--- config.mk ---
export PLATFORM = ihp-sg13g2
export DESIGN_NAME = i2c_txn_ctrl
export DESIGN_NICKNAME = d
export VERILOG_FILES = /design/src/rtl/i2c_txn_ctrl.sv
export SDC_FILE = /design/constraint.sdc
export NUM_CORES = 1
export LEC_CHECK = 0
export CELL_PAD_IN_SITES_DETAIL_PLACEMENT = 1
export CELL_PAD_IN_SITES_GLOBAL_PLACEMENT = 2
export CORE_MARGIN = 24
export CORE_UTILIZATION = 43
export DETAILED_ROUTE_END_ITERATION = 8
export DONT_BUFFER_PORTS = 1
export PLACE_DENSITY = 0.77
export REMOVE_ABC_BUFFERS = 1
export SYNTH_ARGS = -nofsm -noshare
export SYNTH_HDL_FRONTEND = slang
export SYNTH_SLANG_ARGS = --single-unit
--- constraint.sdc ---
create_clock -name clk -period 1.8 [get_ports clk]
set_clock_uncertainty 0.05 [all_clocks]
set_input_delay 0 -clock clk [delete_from_list [all_inputs] [get_ports clk]]
set_output_delay 0 -clock clk [all_outputs]
set_load 0.1 [all_outputs]
--- src/rtl/i2c_txn_ctrl.sv ---
`default_nettype none
// ============================================================================
//  Module   : i2c_txn_ctrl
//  Function : Single-register I2C master. Runs one register write
//             (START, addr+W, index, data, STOP) or one register read
//             (START, addr+W, index, RESTART, addr+R, data, master NACK,
//             STOP) per accepted request, driving open-drain enables.
//  Revision : 1.0  initial release
// ============================================================================
module i2c_txn_ctrl #(
    parameter int CLK_DIV = 4
) (
    input  logic       clk,
    input  logic       RST,
    input  logic       req_valid,
    output logic       req_ready,
    input  logic       req_rw,
    input  logic [6:0] req_addr,
    input  logic [7:0] req_index,
    input  logic [7:0] req_wdata,
    output logic       rsp_valid,
    output logic [7:0] rsp_rdata,
    output logic       rsp_nack,
    output logic       scl_oe,
    output logic       sda_oe,
    input  logic       sda_in
);

    localparam logic [15:0] TICK_MAX  = 16'(CLK_DIV - 1);
    // Which byte the current TXBIT/ACKCHK pass belongs to
    localparam logic [1:0]  PH_ADDR_W = 2'd0;
    localparam logic [1:0]  PH_INDEX  = 2'd1;
    localparam logic [1:0]  PH_WDATA  = 2'd2;
    localparam logic [1:0]  PH_ADDR_R = 2'd3;

    typedef enum logic [3:0] {
        IDLE    = 4'd0,
        START   = 4'd1,
        TXBIT   = 4'd2,
        ACKCHK  = 4'd3,
        RESTART = 4'd4,
        RXBIT   = 4'd5,
        MNACK   = 4'd6,
        STOP    = 4'd7,
        DONE    = 4'd8
    } state_t;

    state_t      state;
    state_t      state_nx;
    logic [15:0] tick;
    logic [1:0]  qtr;
    logic [2:0]  bit_idx;
    logic [1:0]  phase;
    logic        rw;
    logic [6:0]  addr;
    logic [7:0]  index;
    logic [7:0]  wdata;
    logic [7:0]  tx_sh;
    logic [7:0]  rx_sh;
    logic        nack;
    logic        qtr_end;
    logic        last_qtr;
    logic        sample;
    logic        step;

    // Quarter boundary and the SDA sample point (last clk of quarter 2)
    assign qtr_end = (tick == TICK_MAX);
    assign sample  = qtr_end && (qtr == 2'd2);
    assign step    = qtr_end && last_qtr;

    // State register
    always_ff @(posedge clk or posedge RST) begin
        if (RST) begin
            state <= IDLE;
        end else begin
            state <= state_nx;
        end
    end

    // Next-state decode and line/handshake outputs
    always_comb begin
        state_nx  = state;
        scl_oe    = 1'b0;
        sda_oe    = 1'b0;
        last_qtr  = 1'b0;
        req_ready = 1'b0;
        rsp_valid = 1'b0;
        case (state)
            IDLE: begin
                req_ready = 1'b1;
                if (req_valid) state_nx = START;
            end
            START: begin
                sda_oe   = 1'b1;
                scl_oe   = (qtr == 2'd1);
                last_qtr = (qtr == 2'd1);
                if (step) state_nx = TXBIT;
            end
            TXBIT: begin
                scl_oe   = (qtr == 2'd0) || (qtr == 2'd3);
                sda_oe   = ~tx_sh[7];
                last_qtr = (qtr == 2'd3);
                if (step && bit_idx == 3'd7) state_nx = ACKCHK;
            end
            ACKCHK: begin
                scl_oe   = (qtr == 2'd0) || (qtr == 2'd3);
                last_qtr = (qtr == 2'd3);
                if (step) begin
                    if (nack) begin
                        state_nx = STOP;
                    end else begin
                        case (phase)
                            PH_ADDR_W: state_nx = TXBIT;
                            PH_INDEX:  state_nx = rw ? RESTART : TXBIT;
                            PH_WDATA:  state_nx = STOP;
                            default:   state_nx = RXBIT;
                        endcase
                    end
                end
            end
            RESTART: begin
                scl_oe   = (qtr == 2'd0) || (qtr == 2'd3);
                sda_oe   = (qtr == 2'd2) || (qtr == 2'd3);
                last_qtr = (qtr == 2'd3);
                if (step) state_nx = TXBIT;
            end
            RXBIT: begin
                scl_oe   = (qtr == 2'd0) || (qtr == 2'd3);
                last_qtr = (qtr == 2'd3);
                if (step && bit_idx == 3'd7) state_nx = MNACK;
            end
            MNACK: begin
                scl_oe   = (qtr == 2'd0) || (qtr == 2'd3);
                last_qtr = (qtr == 2'd3);
                if (step) state_nx = STOP;
            end
            STOP: begin
                scl_oe   = (qtr == 2'd0);
                sda_oe   = (qtr != 2'd2);
                last_qtr = (qtr == 2'd2);
                if (step) state_nx = DONE;
            end
            DONE: begin
                rsp_valid = 1'b1;
                state_nx  = IDLE;
            end
            default: state_nx = IDLE;
        endcase
    end

    // Timing counters, request capture, shift registers and response hold
    always_ff @(posedge clk or posedge RST) begin
        if (RST) begin
            tick      <= 16'd0;
            qtr       <= 2'd0;
            bit_idx   <= 3'd0;
            phase     <= PH_ADDR_W;
            rw        <= 1'b0;
            addr      <= 7'd0;
            index     <= 8'd0;
            wdata     <= 8'd0;
            tx_sh     <= 8'd0;
            rx_sh     <= 8'd0;
            nack      <= 1'b0;
            rsp_rdata <= 8'd0;
            rsp_nack  <= 1'b0;
        end else begin
            if (state == IDLE || state == DONE) begin
                tick <= 16'd0;
                qtr  <= 2'd0;
            end else if (qtr_end) begin
                tick <= 16'd0;
                qtr  <= last_qtr ? 2'd0 : qtr + 2'd1;
            end else begin
                tick <= tick + 16'd1;
            end

            if (state == IDLE && req_valid) begin
                rw      <= req_rw;
                addr    <= req_addr;
                index   <= req_index;
                wdata   <= req_wdata;
                tx_sh   <= {req_addr, 1'b0};
                phase   <= PH_ADDR_W;
                bit_idx <= 3'd0;
                nack    <= 1'b0;
                rx_sh   <= 8'd0;
            end

            if (sample && state == ACKCHK && sda_in) nack <= 1'b1;
            if (sample && state == RXBIT) rx_sh <= {rx_sh[6:0], sda_in};

            if (step) begin
                case (state)
                    TXBIT: begin
                        bit_idx <= bit_idx + 3'd1;
                        tx_sh   <= {tx_sh[6:0], 1'b0};
                    end
                    ACKCHK: begin
                        if (!nack && phase == PH_ADDR_W) begin
                            tx_sh <= index;
                            phase <= PH_INDEX;
                        end else if (!nack && phase == PH_INDEX && !rw) begin
                            tx_sh <= wdata;
                            phase <= PH_WDATA;
                        end
                    end
                    RESTART: begin
                        tx_sh <= {addr, 1'b1};
                        phase <= PH_ADDR_R;
                    end
                    RXBIT: bit_idx <= bit_idx + 3'd1;
                    STOP: begin
                        rsp_rdata <= (rw && !nack) ? rx_sh : 8'd0;
                        rsp_nack  <= nack;
                    end
                    default: ;
                endcase
            end
        end
    end

endmodule
`default_nettype wire

==> results of run 1 <==
## per-layer routing
| layer | part of all wire | GRT usage | vias to the layer above |
|---|---|---|---|
| Metal5 | 0 | 0 | - |
| Metal3 | 0.42 | 0.0942 | 24 |
| Metal1 | - | - | 1658 |
| Metal2 | 0.56 | 0.159 | 1477 |
| Metal4 | 0.011 | 0 | 0 |
## worst max-delay path: stages, from the launching register on
cell and delay [ps]:
dfrbpq_1 250, buf_1 190, nand2_1 160, nor2_1 90, a21oi_1 50, a221oi_1 180
buf_2 270
## cells by family (layout without fill, tap and decap cells)
kind of cell / count (synthesis) / count (layout)
buf+inv: 42 / 107
compound gates: 73 / 73
flops: 77 / 77
xor+xnor: 16 / 16
mux: 35 / 35
simple gates: 183 / 183
## registers in the layout (all words and copies together), names as in the netlist
register and cells:
tick 16, index 8, rsp_rdata 8, rx_sh 8, tx_sh 8, wdata 8, addr 7, state 4
bit_idx 3, phase 2, qtr 2, nack 1, rsp_nack 1, rw 1
## layout make-up
cell class                 instances  area share
sequential                        77       0.454
multi-input combinational        307       0.391
inverter                           8     0.00545
clock buffer                      17      0.0471
timing repair buffer              79       0.100
clock inverter                     3     0.00196
## synth_stat cells (10+ instances only)
cell / number
xor2_1: 12
nand3_1: 16
nand2b_1: 19
nand4_1: 16
dfrbpq_1: 77
nand2_1: 48
mux2_1: 35
a21oi_1: 23
nor2_1: 37
buf_8: 12
a22oi_1: 12
o21ai_1: 28
buf_4: 10
## power by group
group	internal, W	switching (W)
Sequential	0.00225	0.000000456
Combinational	0.0000367	0.0000344
Clock	0.000674	0.000461
Total	0.00296	0.000496
## stage by stage
stage	utilization	area, µm²	std cells	TNS, ps	hold slack [ps]
final	0.485	8320	491	0	107
after global routing	0.485	8320	491	0	72.0
after CTS	0.485	8320	491	0	92.5
after detailed placement	0.435	7470	444	0	59.4
after global placement	0.435	7470	444	0	52.6
after floorplan	-	7070	392	-47940	45.6
## what timing repair did
action                    CTS  global route
resized for setup           0             0
hold buffers               27             0
hold endpoints to repair   37             0
## worst paths after layout
path	to	slack, ps	start	cells past startpoint
worst max-delay path	sda_oe	230	state[1]$_DFFE_PP0P_	6
worst min-delay path	index[7]$_DFFE_PP0P_	110	req_index[7]	2
worst max register to register	rsp_rdata[7]$_DFFE_PP0P_	250	qtr[1]$_DFFE_PP0P_	8
worst min register to register	rx_sh[7]$_DFFE_PP0P_	250	rx_sh[7]$_DFFE_PP0P_	2
max in group asynchronous	state[3]$_DFFE_PP0P_	900	RST	4
min in group asynchronous	state[2]$_DFFE_PP0P_	260	RST	2
==> run metrics, run 1 <==
final setup margin 229 ps; initial antenna violation count 0; Setup-failing EPs final 0; minimum clock period about 1600 ps; Slew Limit Fails 0; Setup Fix Bufs, Post-CTS 0; first-pass iteration count of the detailed router 4; Nets 518; status complete, but fails checks; Setup crit start kind flip-flop; Reg area roughly 0.0038 mm²; Worst Tran Pin Value around 450 ps; first-pass GRT wire length 23.5 mm; Core Region 0.0171 mm²; Yosys reg bits 77; wl on Metal2 8.25 mm; Bufs on Longest Clock Path 2; Slew headroom 0.819; Min-Delay Path Class in -> reg; CTS sink cnt 77; Max Cap Viol 0; commonest non-fill, non-tap cell in the layout dfrbpq_1; Overall Power 0.00346 W; Layout Area Growth over Synthesis 8.32%; sequential share of the synthesized area 0.491; Port Buffers 0; post-DP HPWL 10.8 mm; mux share of post-synthesis cell area 0.0827; warnings from Yosys 1; Final period util 0.873; final hold vios 0; Die ar. 0.0330 mm²; Clock Pin Slew Worst Setup and Hold Paths 30 ps; commonest cells after routing, fill and taps aside dfrbpq_1 (77), nand2_1 (48), buf_1 (46), nor2_1 (37), mux2_1 (35); share of layout cells above drive strength 1 0.0774; compound-gate portion of the synthesized area 0.0940; DRC viols 0; Place WS 226 ps; Worst Path Max Fanout 8; pwr dens 416 mW/mm²; XOR/XNOR Fraction of Synth Area 0.0303; Max IR drop VDD approximately 3400 µV; die width 182 µm; Mapped Cells 426; Ant. Diodes 0; drt via density 6.43; Leakage 558 nW; vias in the first global route 3496; Unique masters post-synth 33; Avg WL per Cell 29.8 µm; Top FF cell, synth dfrbpq_1; CP required 1750 ps; Starting Density 0.448; DR iter-0 viols between 100 and 150; Metal4 wire length 165 µm; Synth top area share 0.491; synth top area cells dfrbpq_1 (49%), mux2_1 (8.3%), nand2_1 (4.5%); Detail Route Antenna Nets 0; Fmax achieved between 600 and 700 MHz; Arr. time, crit path 1520 ps; clk root buf buf_4; synthesized area per cell 18.0 µm²; routed length on Metal3 6.21 mm; n_taps 0; Num CTS Buffers 17; Die Y-Extent approximately 180 µm; simple-gate portion of the synthesized area 0.217; Fill cells 1123; vias post-DR 3159; failing checks fanout limit; I/O Pins 41; drt total wl 14.6 mm; gp weighted congestion 0.477; Rows 34; Clk Latency, worst-skew pair roughly 330 ps; leading area contributor after synthesis dfrbpq_1; RSZ-0062 raised after global routing false; CTS tree built; area occupied by multi-input gates about 0.0033 mm²; htree depth 4; max-fanout violation count 1; largest net degree at the start of global routing 17; critical path capture point type output port; total track usage 0.0615; Mapped Area 0.00768 mm²; largest family of logic cells by synthesized area simple AND/OR/NAND/NOR gates; total congestion overflow 0; critical path class reg -> out
Note: power is estimated with default switching activity, not from simulation.
==> run 2: changes to the inputs <==
--- a/config.mk
+++ b/config.mk
@@ -11,7 +11,7 @@
 export CORE_UTILIZATION = 43
 export DETAILED_ROUTE_END_ITERATION = 8
 export DONT_BUFFER_PORTS = 1
-export PLACE_DENSITY = 0.77
+export PLACE_DENSITY = 0.89
 export REMOVE_ABC_BUFFERS = 1
 export SYNTH_ARGS = -nofsm -noshare
 export SYNTH_HDL_FRONTEND = slang
==> run 2 against run 1 <==
The flow still finishes with violations (fanout limit). Die area is the same. Core utilization is 0.32 points higher. Flip-flop and latch count unchanged. Wire length rose by 0.41%. Combinational power is 4.4% lower. Final cell count grew 0.81%. Register-to-register slack worse by 20 ps. Count of clock-buffer cells in the layout stayed put. Largest cell class unchanged. Largest power group unchanged.
==> run metrics, run 2 (same netlist as run 1, synthesis figures left out) <==
Starting Density 0.448; commonest non-fill, non-tap cell in the layout dfrbpq_1; Setup-failing EPs final 0; Die Y-Extent 182 µm; Setup crit start kind flip-flop; CTS sink cnt 77; Detail Route Antenna Nets 0; Port Buffers 0; critical path class reg -> out; critical path capture point type output port; Reg-to-Reg Start tick[11]$_DFF_PP0_; gp weighted congestion 0.486; Ant. Diodes 0; Reg area about 0.0038 mm²; CP required ~1800 ps; status complete, but fails checks; hold_ws 103 ps; total track usage 0.0622; vias in the first global route 3516; largest net degree at the start of global routing 17; minimum clock period 1660 ps; Min-Delay Path Class in -> reg; Avg WL per Cell 29.7 µm; final core utilization 0.488; DRC viols 0; Clk Latency, worst-skew pair 340 ps; clk root buf buf_4; total congestion overflow 0; drt via density approximately 6.6; drt total wl 14.7 mm; Core Region 0.0171 mm²; DR iter-0 viols between 100 and 150; Worst Tran Pin Value around 470 ps; share of layout cells above drive strength 1 0.0828; max-fanout violation count 1; Arr. time, crit path between 1500 and 2000 ps; Fill cells 1125; first-pass GRT wire length between 20 and 25 mm; Rows 34; Num CTS Buffers 17; I/O Pins a little over 40; CTS tree built; Die ar. 0.0330 mm²; Clock Pin Slew Worst Setup and Hold Paths 40 ps; Max Cap Viol 0; RSZ-0062 raised after global routing false; Slew Limit Fails 0; Biggest register tick; Final TNS setup 0 ps; Nets 522; commonest cells after routing, fill and taps aside dfrbpq_1 (77), nand2_1 (48), buf_1 (46), nor2_1 (37), mux2_1 (35); final hold vios 0; Final period util 0.921; final instance area 0.00837 mm²; failing checks fanout limit; die width 182 µm; Critical Path Source state[1]$_DFFE_PP0P_; area occupied by multi-input gates 0.00326 mm²; initial antenna violation count 0; n_taps 0; htree depth 4; Hold Startpoint req_wdata[0]; Layout Area Growth over Synthesis 9.03%; Fmax achieved 603 MHz; Cell Area, Placed between 0.007 and 0.008 mm²; first-pass iteration count of the detailed router 4; post-DP HPWL 11.0 mm; Slew headroom 0.814; Leakage between 500 and 600 nW; pwr dens ~400 mW/mm²; Worst Path Max Fanout 6; vias post-DR ~3.2k; Bufs on Longest Clock Path 2; max reg flops 16; Max IR drop VDD 6740 µV
==> run 2: cell count changes in the layout (fill, tap and decap cells not counted), sizes merged <==
| cell | before | now |
|---|---|---|
| dlygate4sd3 | 27 | 28 |
| buf | 69 | 72 |
==> run 2: routing by layer <==
metal	share of wire	vias up	GRT usage	wire length, µm
Metal5	0	-	0	0
Metal4	0.022	0	0	318
Metal3	0.41	56	0.0943	6090
Metal2	0.56	1514	0.162	8280
Metal1	-	1673	-	-
==> run 2: worst max-delay path, stage by stage, from the launching register on <==
cell      delay, ps
dfrbpq_1        210
buf_1           150
buf_1           170
nor2b_1         200
nand2b_1         90
a221oi_1        210
buf_4           240
==> run 2: cell type report <==
| class | count | share of cell area |
|---|---|---|
| clock buffers | 17 | 0.0468 |
| clock inverters | 3 | 0.00195 |
| inverters | 8 | 0.00542 |
| multi-input cells | 307 | 0.389 |
| flip-flops and latches | 77 | 0.451 |
| repair buffers | 83 | 0.106 |
==> run 2: report_power, final <==
part / total (W) / switching [W] / internal (W)
combinational: 0.0000681 / 0.0000318 / 0.0000362
sequential: 0.00225 / 0.00000142 / 0.00225
clock: 0.00113 / 0.000458 / 0.000675
==> run 2: path summary, 6_finish.rpt <==
path	endpoint	cells past startpoint	slack, ps
worst max-delay path	sda_oe	6	140
worst min-delay path	wdata[0]$_DFFE_PP0P_	2	100
worst max register to register	rsp_nack$_DFFE_PP0P_	7	230
worst min register to register	rx_sh[7]$_DFFE_PP0P_	2	250
max in group asynchronous	addr[3]$_DFFE_PP0P_	4	950
min in group asynchronous	wdata[6]$_DFFE_PP0P_	2	260
==> run 2: what timing repair did <==
action	4_1_cts	5_1_grt
hold buffers	28	0
setup buffers	0	5
hold endpoints to repair	39	0
endpoints found under the setup margin	0	3
resized for setup	0	1
==> run 2: stage by stage <==
stage | instances | power (W) | setup WS [ps]
CTS | 490 | 0.00347 | 119
global placement | 442 | 0.00230 | 285
finish | 495 | 0.00345 | 142
floorplan | 392 | 0.00229 | -1250
global route | 495 | 0.00355 | 2.44
detailed placement | 442 | 0.00230 | 172
==> run 3: changes to the inputs <==
--- a/config.mk
+++ b/config.mk
@@ -9,6 +9,7 @@
 export CELL_PAD_IN_SITES_GLOBAL_PLACEMENT = 2
 export CORE_MARGIN = 24
 export CORE_UTILIZATION = 43
+export CTS_BUF_LIST = sg13g2_buf_16
 export DETAILED_ROUTE_END_ITERATION = 8
 export DONT_BUFFER_PORTS = 1
 export PLACE_DENSITY = 0.89
==> run 3 against run 2 <==
The run still ends with fanout limit unresolved. Non-clock buffer count shrank 6. Via count grew 0.83%. Count of clock-buffer cells in the layout is the same. Total power grew 23%. Sequential power is essentially flat. Critical path type is now reg -> reg. Critical endpoint is now rsp_nack$_DFFE_PP0P_.
==> run metrics, run 3 (same netlist as run 1, synthesis figures left out) <==
Setup Fix Bufs, Post-CTS 0; drt via density 6.69; Core Region 0.0171 mm²; Rows 34; Setup-failing EPs final 0; pwr dens 490 mW/mm²; vias post-DR 3270; final core utilization 0.507; Nets about 520; Max IR drop VDD approximately 8500 µV; Leakage approximately 540 nW; max-fanout violation count 1; clk root buf buf_16; drt total wl 15.0 mm; Layout Area Growth over Synthesis 13.2%; Clk Latency, worst-skew pair 220 ps; hold_ws 34.6 ps; commonest non-fill, non-tap cell in the layout dfrbpq_1; post-DP HPWL about 11 mm; Final period util 0.932; DP Cell Count 442; total congestion overflow 0; status complete, but fails checks; CTS tree built; share of layout cells above drive strength 1 0.0818; Cell Chain, Critical Path nor2b_2, a22oi_1, o21ai_1, nand4_1, buf_1, buf_1, mux2_1; Crit path largest cell delay 350 ps; htree depth 4; Biggest register tick; gp weighted congestion roughly 0.49; Detail Route Antenna Nets 0; Reg2Reg Setup Slack between 100 and 150 ps; post-CTS sizing 0; Die ar. 0.0330 mm²; Max Cap Viol 0; non-filler instance count after layout 489; slowest CP cell o21ai_1; RSZ-0062 raised after global routing false; most used cell along the critical path buf_1; Fmax achieved 596 MHz; Clock Pin Slew Worst Setup and Hold Paths 20 ps; Avg WL per Cell 30.6 µm; minimum clock period about 1700 ps; DRC viols 0; n_taps 0; failing checks fanout limit; Num CTS Buffers 17; largest net degree at the start of global routing 17; Bufs on Longest Clock Path 2; Starting Density 0.448; total track usage 0.0641; Fill cells 1095; Setup crit start kind flip-flop; Ant. Diodes 0; CTS sink cnt 77; die width ~180 µm; initial antenna violation count 0; critical path capture point type flip-flop; first-pass GRT wire length 24.2 mm; first-pass iteration count of the detailed router 4; Reg-to-Reg Start qtr[1]$_DFFE_PP0P_; I/O Pins 41; Critical Path Source qtr[1]$_DFFE_PP0P_; Worst Tran Pin Value 465 ps; R2R depth 7; max reg flops 16; Slew Limit Fails 0; Hold EP addr[0]$_DFFE_PP0P_; Reg-to-Reg End rsp_nack$_DFFE_PP0P_; hold bufs inserted after CTS 27; DR iter-0 viols 159; commonest cells after routing, fill and taps aside dfrbpq_1 (77), nand2_1 (48), buf_1 (42), nor2_1 (37), mux2_1 (35); vias in the first global route about 3.6k; final hold vios 0; Worst Path Max Fanout 8; Slew headroom 0.815; Min-Delay Path Class in -> reg; critical path class reg -> reg; Die Y-Extent 182 µm; Hold Startpoint req_valid; Arr. time, crit path 1720 ps; Port Buffers 0; hold path cells 2; CP required 1850 ps
## run 3: worst max path at each step
stage	to	slack, ps	cells past startpoint
after CTS	rsp_rdata[5]$_DFFE_PP0P_	170	8
final	rsp_nack$_DFFE_PP0P_	120	7
after global placement	rsp_nack$_DFFE_PP0P_	280	7
after detailed placement	rsp_nack$_DFFE_PP0P_	170	7
after floorplan	tx_sh[1]$_DFF_PP0_	-1250	6
after global routing	rsp_rdata[4]$_DFFE_PP0P_	40	8
## run 3: area by class of cell
type,instances,area (µm²),area share
flip-flops and latches,77,3770,0.434
multi-input cells,307,3260,0.375
repair buffers,77,829,0.0954
clock buffers,17,771,0.0887
inverters,8,45.4,0.00522
clock inverters,3,16.3,0.00188
## run 3: power breakdown
part           internal [W]  total [W]  switching, W
Sequential          0.00225    0.00226    0.00000145
Clock               0.00136    0.00193      0.000570
Combinational     0.0000362  0.0000666     0.0000303
## run 3: critical path: cells and delay by family, from the launching register on
| family | cells | cell delay, ps |
|---|---|---|
| buf+inv | 2 | 310 |
| mux | 1 | 140 |
| flops | 1 | 250 |
| simple gates | 2 | 350 |
| compound gates | 2 | 440 |
## run 3: per-layer routing
| metal | track usage | wire [µm] | up-vias |
|---|---|---|---|
| Metal2 | 0.165 | 8290 | 1534 |
| Metal5 | 0 | 0 | - |
| Metal1 | - | - | 1658 |
| Metal4 | 0.00255 | 430 | 0 |
| Metal3 | 0.0968 | 6250 | 78 |
## run 3: metrics by stage
| stage | TNS, ps | power [W] | instance area [µm²] | worst slack [ps] |
|---|---|---|---|---|
| finish | 0 | 0.00426 | 8690 | 123 |
| global route | 0 | 0.00436 | 8690 | 35.3 |
| CTS | 0 | 0.00428 | 8690 | 167 |
| detailed placement | 0 | 0.00230 | 7460 | 172 |
| global placement | 0 | 0.00230 | 7460 | 285 |
| floorplan | -47940 | 0.00229 | 7070 | -1250 |
